File: config.mk
export PLATFORM = ihp-sg13g2
export DESIGN_NAME = ex_mem_pipe
export DESIGN_NICKNAME = d
export VERILOG_FILES = /design/src/rtl/ex_mem_pipe.sv
export SDC_FILE = /design/constraint.sdc
export NUM_CORES = 1
export LEC_CHECK = 0
export ABC_CLOCK_PERIOD_IN_PS = 1290
export BUFFER_PORTS_ARGS = -buffer_cell sg13g2_buf_2
export CAP_MARGIN = 20
export CORE_MARGIN = 20
export CORE_UTILIZATION = 38
export DETAILED_ROUTE_END_ITERATION = 10
export MAX_ROUTING_LAYER = Metal4
export SLEW_MARGIN = 15
export SYNTH_ARGS = -nofsm -noshare
export SYNTH_HDL_FRONTEND = slang
export SYNTH_SLANG_ARGS = --single-unit
export TNS_END_PERCENT = 10
File: constraint.sdc
create_clock -name clk -period 1.29 [get_ports clk]
set_input_delay 0.1935 -clock clk [delete_from_list [all_inputs] [get_ports clk]]
set_output_delay 0.1935 -clock clk [all_outputs]
set_load 0.02 [all_outputs]
File: src/rtl/ex_mem_pipe.sv
// EX->MEM pipeline stage with valid/ready handshake, flush, halt latch and
// an optional two-entry skid buffer; also exports the EX bypass forwarding tap.
module ex_mem_pipe #(
    parameter int DATA_W     = 16,
    parameter int REG_ADDR_W = 3,
    parameter int SKID       = 1
) (
    input  logic                  clk,
    input  logic                  rst,
    input  logic                  flush,
    input  logic                  in_valid,
    output logic                  in_ready,
    input  logic [DATA_W-1:0]     in_rt,
    input  logic [DATA_W-1:0]     in_alu,
    input  logic [REG_ADDR_W-1:0] in_wr_addr,
    input  logic                  in_mem_en,
    input  logic                  in_mem_wr,
    input  logic                  in_halt,
    input  logic                  in_val2reg,
    input  logic                  in_reg_write,
    output logic                  out_valid,
    input  logic                  out_ready,
    output logic [DATA_W-1:0]     out_rt,
    output logic [DATA_W-1:0]     out_alu,
    output logic [REG_ADDR_W-1:0] out_wr_addr,
    output logic                  out_mem_en,
    output logic                  out_mem_wr,
    output logic                  out_halt,
    output logic                  out_val2reg,
    output logic                  out_reg_write,
    output logic                  fwd_valid,
    output logic [REG_ADDR_W-1:0] fwd_addr,
    output logic [DATA_W-1:0]     fwd_data,
    output logic [1:0]            occupancy
);

    typedef struct packed {
        logic [DATA_W-1:0]     rt;
        logic [DATA_W-1:0]     alu;
        logic [REG_ADDR_W-1:0] wr_addr;
        logic                  mem_en;
        logic                  mem_wr;
        logic                  halt;
        logic                  val2reg;
        logic                  reg_write;
    } entry_t;

    // State encoding is {main_v, skid_v}; 2'b01 is unreachable.
    localparam logic [1:0] ST_EMPTY = 2'b00;
    localparam logic [1:0] ST_ONE   = 2'b10;
    localparam logic [1:0] ST_TWO   = 2'b11;

    entry_t in_entry;
    entry_t main_q;
    entry_t skid_q;
    logic   main_v;
    logic   skid_v;
    logic   halt_seen;
    logic   accept;
    logic   emit;

    assign in_entry = '{rt: in_rt, alu: in_alu, wr_addr: in_wr_addr,
                        mem_en: in_mem_en, mem_wr: in_mem_wr, halt: in_halt,
                        val2reg: in_val2reg, reg_write: in_reg_write};

    // With the skid entry, in_ready comes straight from flops; without it,
    // a full register can still accept when downstream drains it this cycle.
    generate
        if (SKID != 0) begin : g_skid
            assign in_ready = !skid_v && !halt_seen;
        end else begin : g_single
            assign in_ready = !halt_seen && (out_ready || !main_v);
        end
    endgenerate

    assign accept = in_valid && in_ready;
    assign emit   = main_v && out_ready;

    // NOTE: every flop here uses non-blocking assignment so that the skid->main
    // move and the new-entry load all sample pre-edge values in one cycle.
    // NOTE: the payload registers are reset too, because the data/address
    // outputs must read 0 after reset rather than hold stale contents.
    always_ff @(posedge clk or negedge rst) begin
        if (!rst) begin
            main_q    <= '0;
            skid_q    <= '0;
            main_v    <= 1'b0;
            skid_v    <= 1'b0;
            halt_seen <= 1'b0;
        end else if (flush) begin
            main_v    <= 1'b0;
            skid_v    <= 1'b0;
            halt_seen <= 1'b0;
        end else begin
            if (accept && in_entry.halt) begin
                halt_seen <= 1'b1;
            end
            case ({main_v, skid_v})
                ST_EMPTY: begin
                    if (accept) begin
                        main_q <= in_entry;
                        main_v <= 1'b1;
                    end
                end
                ST_ONE: begin
                    if (accept && emit) begin
                        main_q <= in_entry;
                    end else if (accept) begin
                        skid_q <= in_entry;
                        skid_v <= 1'b1;
                    end else if (emit) begin
                        main_v <= 1'b0;
                    end
                end
                ST_TWO: begin
                    if (emit) begin
                        main_q <= skid_q;
                        skid_v <= 1'b0;
                    end
                end
                default: begin
                    main_v <= 1'b0;
                    skid_v <= 1'b0;
                end
            endcase
        end
    end

    assign out_valid     = main_v;
    assign out_rt        = main_q.rt;
    assign out_alu       = main_q.alu;
    assign out_wr_addr   = main_q.wr_addr;
    assign out_val2reg   = main_q.val2reg;
    assign out_mem_en    = main_v && main_q.mem_en;
    assign out_mem_wr    = main_v && main_q.mem_wr;
    assign out_halt      = main_v && main_q.halt;
    assign out_reg_write = main_v && main_q.reg_write;

    assign fwd_valid = out_valid && out_reg_write;
    assign fwd_addr  = out_wr_addr;
    assign fwd_data  = out_alu;

    assign occupancy = {1'b0, main_v} + {1'b0, skid_v};

endmodule

# Word level (Yosys, flattened, before mapping)

Cells that the tools add are included.

Flip-flop bits (word level): 83
Input port bits: 45
Output and inout bits: 64
Word-level logic and storage cells: 69

Add/subtract/negate cells: 1
Eq/ne operators: 13
Muxes and demuxes: 15
Bitwise operators: 2
Reductions and logical operators: 19

Operator list:

| cell                                          | number |
|---|---|
| 40-bit two-way mux                            | 3 |
| 40-bit one-hot mux with 3 select lines        | 1 |
| 3-bit inequality test (second input constant) | 6 |
| 1-bit logical AND                             | 10 |
| 2-bit inequality test (second input constant) | 5 |
| 5-bit AND reduction                           | 2 |
| 1-bit two-way mux                             | 9 |
| 4-bit AND reduction                           | 2 |
| 1-bit one-hot mux with 3 select lines         | 2 |
| 2-bit == test (second input constant)         | 2 |
| 3-bit nonzero test                            | 1 |
| 1-bit by 1-bit adder with 2-bit output        | 1 |
| 1-bit logical NOT                             | 2 |
| 2-bit logical NOT                             | 1 |
| 1-bit inverter                                | 2 |
| 2-bit nonzero test                            | 1 |

# Depth between registers and ports, before layout

Gate-level depths: netlist of the first run.

Depth after elaboration: 7
Mapped depth: 6
Depth with buffers taken out: 4

# Worst setup path after synthesis of the first run

No wires, ideal clock.

Path type: reg-to-reg
Start: register main_v (netlist: out_valid)
End: register skid_q[0] (netlist bit)
Arrival time: 0.936 ns
Setup slack: 0.233 ns
Cell stages (with the launch flop): 6
Clock period less this slack: 1.057 ns
Path through: dfrbpq_1 > buf_8 > nand2b_2 > nor3_2 > buf_8 > mux2_1

Longest elaborated chain between the ends: 4
Elaborated cells between the ends (all ways): 5
Classes of those cells: eq/ne (1); bitwise (1); reduce/logical (3)

RTL lines:

| item                                   | RTL line | text |
|---|---|---|
| start: declaration                     | 56       | `logic main_v;` |
| start signal: assignment               | 87       | `main_v <= 1'b0;` |
| start signal: assignment               | 91       | `main_v <= 1'b0;` |
| start signal: assignment               | 102      | `main_v <= 1'b1;` |
| 1-bit logical AND                      | 77       | `assign emit = main_v && out_ready;` |
| 1-bit logical AND                      | 106      | `if (accept && emit) begin` |
| 1-bit inverter (no source line)        | -        |  |
| 4-bit AND reduction (no source line) * | -        |  |
| end signal: assignment                 | 109      | `skid_q <= in_entry;` |
| end: declaration                       | 55       | `entry_t skid_q;` |

Mark *: on every way between the ends. The rest lies on a longest branch, timed or not.
A chain may end at the register's enable or synchronous reset.

# Final worst setup path of the first run

Start: register main_v (netlist: out_valid)
End: output port out_halt

Longest elaborated chain between the ends: 1

RTL lines:

| item              | RTL line | text |
|---|---|---|
| 1-bit logical AND | 136      | `assign out_halt = main_v && main_q.halt;` |
| end: declaration  | 28       | `output logic out_halt,` |

Every way passes these cells.

==> impl_metrics.env, run 1 <==
export IMPL_ys_ff_latch=83
export IMPL_num_vias=2286
export IMPL_crit_path_cell_chain="buf_1 -> and2_1 -> buf_2"
export IMPL_chipHeight_um=176.8
export IMPL_setup_repair_after_global_routing_missed_its_margin="false"
export IMPL_row_count=35
export IMPL_track_usage_pct=7.697
export IMPL_fin_crit_ns=1.164
export IMPL_drt_iter0_drc=61
export IMPL_grt_antenna_before_repair=0
export IMPL_startpoint_type="flop"
export IMPL_violated_checks="fanout limit"
export IMPL_final_setup_skew_ns=0.002416
export IMPL_ctsLongestPathBuffers=2
export IMPL_routed_wl_um=12610
export IMPL_worst_endpoint_data_arrival_time_ns=0.97
export IMPL_flow_area_growth_from_synthesis_pct=16.57
export IMPL_drt_antenna_violating_nets=0
export IMPL_clkSlewWorstSetupHoldPaths_ns=0.04
export IMPL_final_nets=439
export IMPL_place_detailed_instances=374
export IMPL_endpoint_kind="primary output"
export IMPL_fin_crit_share_pct=90.21
export IMPL_initial_utilization_pct=39.46
export IMPL_setup_viol=0
export IMPL_clock_tree_from_tritoncts="built"
export IMPL_fp_dieW_um=176.8
export IMPL_holdCritStartpoint="in_valid"
export IMPL_ir_drop_v=0.006421
export IMPL_slew_limit_headroom_pct=90.65
export IMPL_route_detailed_drc=0
export IMPL_worst_slew_pin_transition_ns=0.2345
export IMPL_fin_tns_setup_ns=0
export IMPL_globalplace_congestion=0.6680
export IMPL_routedWlPerCell_um=31.14
export IMPL_clk_root_buffer_cell="sg13g2_buf_4"
export IMPL_cp_data_required_time_ns=1.10
export IMPL_diodes=0
export IMPL_hold_path_class="input pin to flop"
export IMPL_die_area_um2=31270
export IMPL_syn_inst=295
export IMPL_timing_fmax_mhz=859.4
export IMPL_yosysSeqAreaShare_pct=57.14
export IMPL_grt_overflow=0
export IMPL_yosys_warnings=1
export IMPL_cts_htree_levels=4
export IMPL_drive_above_1_share_pct=37.28
export IMPL_whs_path_depth=3
export IMPL_setup_worst_path_class="flop to primary output"
export IMPL_top_level_ports=109
export IMPL_count_of_non_filler_cells_in_the_finished_layout=405
export IMPL_reg2reg_setup_slack_ns=0.21
export IMPL_hold_ws_ns=0.05406
export IMPL_slowest_delay_ns=0.24
export IMPL_min_to="halt_seen$_DFFE_PN0P_"
export IMPL_via_density_per_instance=5.644
export IMPL_final_max_slew_violation_count=0
export IMPL_synth_distinct_cells=17
export IMPL_place_detailed_hpwl_um=9961
export IMPL_outcome="complete, but fails checks"
export IMPL_syn_avg_cell_area_um2=24.12
export IMPL_timing_max_cap_violations=0
export IMPL_r2r_start="halt_seen$_DFFE_PN0P_"
export IMPL_fanout_violations=1
export IMPL_reg2reg_to="fwd_data[14]$_DFFE_PN0P_"
export IMPL_timing_critical_path_slowest_stage_cell="sg13g2_dfrbpq_1"
export IMPL_first_global_vias=2653
export IMPL_cts_setup_buffers=0
export IMPL_first_pass_iteration_count_of_the_detailed_router=2
export IMPL_clock_latency_ns=0.33
export IMPL_number_of_inserted_filler_cells_in_the_final_layout=1034
export IMPL_final_hold_viol_count=0
export IMPL_grt_pass1_wl_um=18840
export IMPL_mappedNetlistArea_um2=7116
export IMPL_pwr_density_cell_nw_per_um2=872.1
export IMPL_tap_cells=0
export IMPL_leakage_uw=0.6668
export IMPL_syn_num_nets=340
export IMPL_report_power_total_uw=7235
export IMPL_cts_buffers=17
export IMPL_largest_net_degree_at_the_start_of_global_routing=17
export IMPL_clock_sinks=83
export IMPL_worst_path_max_fanout=6
export IMPL_rr_worst_depth=5
export IMPL_port_buffers=108
export IMPL_coreArea_um2=18040
## registers in the layout (all words and copies together), names as in the netlist
name,flops
skid_q,40
fwd_data,16
out_rt,16
main_q,4
fwd_addr,3
halt_seen,1
out_val2reg,1
out_valid,1
skid_v,1
## what timing repair did
| action | in CTS | in global routing |
|---|---|---|
| hold buffers | 1 | 0 |
| setup endpoints to repair | 1 | 1 |
| hold endpoints to repair | 1 | 0 |
| gates resized for setup | 1 | 2 |
## cell usage after synthesis
cell | instances | share of area [%]
sg13g2_nand2b_2 | 1 | 0.20
sg13g2_nand2_2 | 2 | 0.31
sg13g2_nor3_2 | 1 | 0.23
sg13g2_inv_1 | 4 | 0.31
sg13g2_and2_1 | 4 | 0.51
sg13g2_nor2b_2 | 1 | 0.18
sg13g2_xor2_1 | 1 | 0.20
sg13g2_a21oi_1 | 2 | 0.25
sg13g2_buf_1 | 55 | 5.6
sg13g2_mux2_1 | 120 | 31
sg13g2_nor2_2 | 1 | 0.15
sg13g2_nor2b_1 | 1 | 0.13
sg13g2_nor2_1 | 3 | 0.31
sg13g2_dfrbpq_1 | 83 | 57
sg13g2_buf_8 | 9 | 3.0
sg13g2_buf_2 | 4 | 0.51
sg13g2_o21ai_1 | 3 | 0.38
## placed cells by master, fill, tap and decap left out, drive strengths merged
cell type	n
inv	17
xor2	1
dlygate4sd3	1
mux2	120
nor3	1
o21ai	3
and2	4
nor2b	2
nor2	4
buf	164
nand2b	1
dfrbpq	83
a21oi	2
nand2	2
## critical path, delay by kind of cell (launching register included)
family	cells	cell delay, ns
buf+inv	2	0.27
flops	1	0.24
simple gates	1	0.13
## area by class of cell
class / instances / area [µm²] / share of cell area, %
sequential: 83 / 4068 / 49.04
clock buffer: 17 / 391.9 / 4.724
inverter: 4 / 21.77 / 0.2625
multi-input combinational: 140 / 2380 / 28.70
clock inverter: 13 / 70.76 / 0.8530
timing repair buffer: 148 / 1363 / 16.43
## worst max path at each step
stage,start,endpoint,slack (ns)
finish,out_valid$_DFFE_PN0P_,out_halt,0.13
global route,out_valid$_DFFE_PN0P_,occupancy[1],0.04
CTS,skid_v$_DFFE_PN0P_,occupancy[1],0.03
detailed placement,in_valid,fwd_data[7]$_DFFE_PN0P_,0.09
global placement,in_valid,fwd_data[2]$_DFFE_PN0P_,0.13
floorplan,out_valid$_DFFE_PN0P_,skid_q[0]$_DFFE_PN0P_,0.23
## where the power goes
group	internal, µW	switching (µW)
Sequential	4260	218
Clock	965	687
Combinational	596	509
## cells by family after synthesis
family	count (synthesis)	share of synthesized area (%)
xor gates and xnor gates	1	0.2040
buffers and inverters	72	9.408
DFF	83	57.14
muxes	120	30.60
AOI/OAI and AO/OA	5	0.6374
and+or+nand+nor	14	2.014
## per-stage QoR
step / util [%] / area [µm²] / setup slack, ns
final: 46.00 / 8295 / 0.1264
after global routing: 46.00 / 8295 / 0.03934
after CTS: 45.96 / 8288 / 0.02660
after detailed placement: 43.29 / 7807 / 0.09087
after global placement: 43.29 / 7807 / 0.1344
after floorplan: - / 7116 / 0.2326
## per-layer routing
layer / wire, µm / global-route usage (%) / up-vias
Metal2: 6831 / 13.46 / 1043
Metal4: 10 / 0 / 0
Metal1: - / - / 1237
Metal5: 0 / - / -
Metal3: 5770 / 9.179 / 6
No activity file was read; power rests on OpenSTA's default activity.
==> inputs of run 2 (changes only) <==
--- a/config.mk
+++ b/config.mk
@@ -12,7 +12,8 @@
 export CORE_UTILIZATION = 38
 export DETAILED_ROUTE_END_ITERATION = 10
 export MAX_ROUTING_LAYER = Metal4
-export SLEW_MARGIN = 15
+export RECOVER_POWER = 100
+export SLEW_MARGIN = 20
 export SYNTH_ARGS = -nofsm -noshare
 export SYNTH_HDL_FRONTEND = slang
 export SYNTH_SLANG_ARGS = --single-unit
==> impl_metrics.env, run 2 (synthesized netlist as in run 1, its figures left out) <==
export IMPL_pre_cts_ws_ns=0.09087
export IMPL_grt_pass1_wl_um=18840
export IMPL_slew_limit_headroom_pct=89.77
export IMPL_count_of_non_filler_cells_in_the_finished_layout=405
export IMPL_worst_path_max_fanout=7
export IMPL_fin_tns_setup_ns=0
export IMPL_endpoint_kind="flop"
export IMPL_diodes=0
export IMPL_final_max_slew_violation_count=0
export IMPL_clock_latency_ns=0.33
export IMPL_first_global_vias=2653
export IMPL_top_register="skid_q"
export IMPL_crit_path_cell_chain="dlygate4sd3_1 -> buf_1 -> inv_1 -> o21ai_1 -> nor2_2 -> buf_8 -> buf_1 -> mux2_1"
export IMPL_die_area_um2=31270
export IMPL_startpoint_type="input pin"
export IMPL_violated_checks="fanout limit"
export IMPL_final_nets=439
export IMPL_ir_drop_v=0.006454
export IMPL_cts_htree_levels=4
export IMPL_worst_endpoint_data_arrival_time_ns=1.41
export IMPL_setup_worst_path_class="input pin to flop"
export IMPL_flow_area_growth_from_synthesis_pct=14.38
export IMPL_track_usage_pct=7.697
export IMPL_place_detailed_hpwl_um=9961
export IMPL_via_density_per_instance=5.679
export IMPL_first_pass_iteration_count_of_the_detailed_router=4
export IMPL_drt_antenna_violating_nets=0
export IMPL_mostFrequentLayoutCell="sg13g2_mux2_1"
export IMPL_outcome="complete, but fails checks"
export IMPL_initial_utilization_pct=39.46
export IMPL_grt_overflow=0
export IMPL_clk_root_buffer_cell="sg13g2_buf_4"
export IMPL_clock_sinks=83
export IMPL_critPathMostFrequentCell="sg13g2_buf_1"
export IMPL_routed_wl_um=12530
export IMPL_port_buffers=108
export IMPL_cp_data_required_time_ns=1.51
export IMPL_row_count=35
export IMPL_most_common_layout_cells="sg13g2_mux2_1, sg13g2_buf_1, sg13g2_dfrbpq_1, sg13g2_buf_2, sg13g2_buf_8"
export IMPL_place_detailed_instances=374
export IMPL_setup_viol=0
export IMPL_leakage_uw=0.6651
export IMPL_design_area_um2=8139
export IMPL_cts_buffers=17
export IMPL_flip_flop_count_of_the_largest_register_after_layout=40
export IMPL_num_vias=2300
export IMPL_critical_path_n_buffers_inverters=5
export IMPL_rr_worst_depth=6
export IMPL_drt_iter0_drc=60
export IMPL_worst_slew_pin_transition_ns=0.2565
export IMPL_clock_tree_from_tritoncts="built"
export IMPL_postLayoutSetupSlackWorst_ns=0.09749
export IMPL_tap_cells=0
export IMPL_slowest_delay_ns=0.36
export IMPL_final_hold_viol_count=0
export IMPL_grt_antenna_before_repair=0
export IMPL_post_dp_cell_area_um2=7807
export IMPL_routedWlPerCell_um=30.95
export IMPL_ctsLongestPathBuffers=2
export IMPL_globalplace_congestion=0.6680
export IMPL_drive_above_1_share_pct=18.77
export IMPL_top_level_ports=109
export IMPL_route_detailed_drc=0
export IMPL_whs_path_depth=3
export IMPL_coreArea_um2=18040
export IMPL_clkSlewWorstSetupHoldPaths_ns=0.04
export IMPL_cpLargestDelayFamily="buffers and inverters"
export IMPL_largest_net_degree_at_the_start_of_global_routing=17
export IMPL_hold_path_class="input pin to flop"
export IMPL_fanout_violations=1
export IMPL_final_setup_skew_ns=0.002284
export IMPL_pwr_density_cell_nw_per_um2=877.1
export IMPL_setup_repair_after_global_routing_missed_its_margin="false"
export IMPL_fin_crit_ns=1.193
export IMPL_crit_cells=8
export IMPL_report_power_total_uw=7139
export IMPL_chipHeight_um=176.8
export IMPL_fin_crit_share_pct=92.44
export IMPL_timing_max_cap_violations=0
export IMPL_timing_critical_path_slowest_stage_cell="sg13g2_dlygate4sd3_1"
export IMPL_fp_dieW_um=176.8
export IMPL_timing_fmax_mhz=838.6
-- run 2: worst reg2reg max path: stages (launching register included) --
cell and delay, ns:
sg13g2_dfrbpq_2 0.22, sg13g2_inv_1 0.07, sg13g2_nand2_2 0.06, sg13g2_nor3_1 0.19, sg13g2_buf_8 0.14, sg13g2_buf_2 0.16, sg13g2_mux2_1 0.19
-- run 2: area by class of cell --
type	count	area [µm²]
fill	1080	9896
timing repair buffer	148	1214
inverter	4	21.77
multi-input combinational	140	2373
sequential	83	4068
clock buffer	17	391.9
clock inverter	13	70.76
-- run 2: layer usage --
metal | part of all wire, % | track usage (%) | wire [µm] | up-vias
Metal2 | 54 | 13.46 | 6751 | 1058
Metal4 | 0.024 | 0 | 3 | 0
Metal5 | 0 | - | 0 | -
Metal1 | - | - | - | 1238
Metal3 | 46 | 9.179 | 5778 | 4
-- run 2: path summary, 6_finish.rpt --
kind | endpoint | from | slack (ns)
setup / recovery | main_q[3]$_DFFE_PN0P_ | flush | 0.1
hold / removal | halt_seen$_DFFE_PN0P_ | in_valid | 0.05
setup reg to reg | skid_q[24]$_DFFE_PN0P_ | skid_v$_DFFE_PN0P_ | 0.14
hold reg to reg | halt_seen$_DFFE_PN0P_ | halt_seen$_DFFE_PN0P_ | 0.31
max in group asynchronous | fwd_data[10]$_DFFE_PN0P_ | rst | 0.66
min in group asynchronous | out_rt[11]$_DFFE_PN0P_ | rst | 0.34
-- run 2: what timing repair did --
item,4_1_cts,5_1_grt
hold buffers,1,0
setup buffers,0,0
resized for setup,1,2
gates cloned,0,0
hold endpoints to repair,1,0
pin swaps,0,0
endpoints found under the setup margin,1,1
-- run 2: metrics by stage --
stage	hold slack, ns	util, %
2_1_floorplan	0.2462	-
3_3_place_gp	0.2920	43.29
3_5_place_dp	0.2998	43.29
4_1_cts	0.04069	45.96
5_1_grt	0.03024	45.13
6_report	0.05436	45.13
-- run 2: where the power goes --
part / internal [µW] / total [µW] / switching [µW]
Sequential: 4260 / 4470 / 211
Clock: 965 / 1650 / 689
Combinational: 511 / 1010 / 503
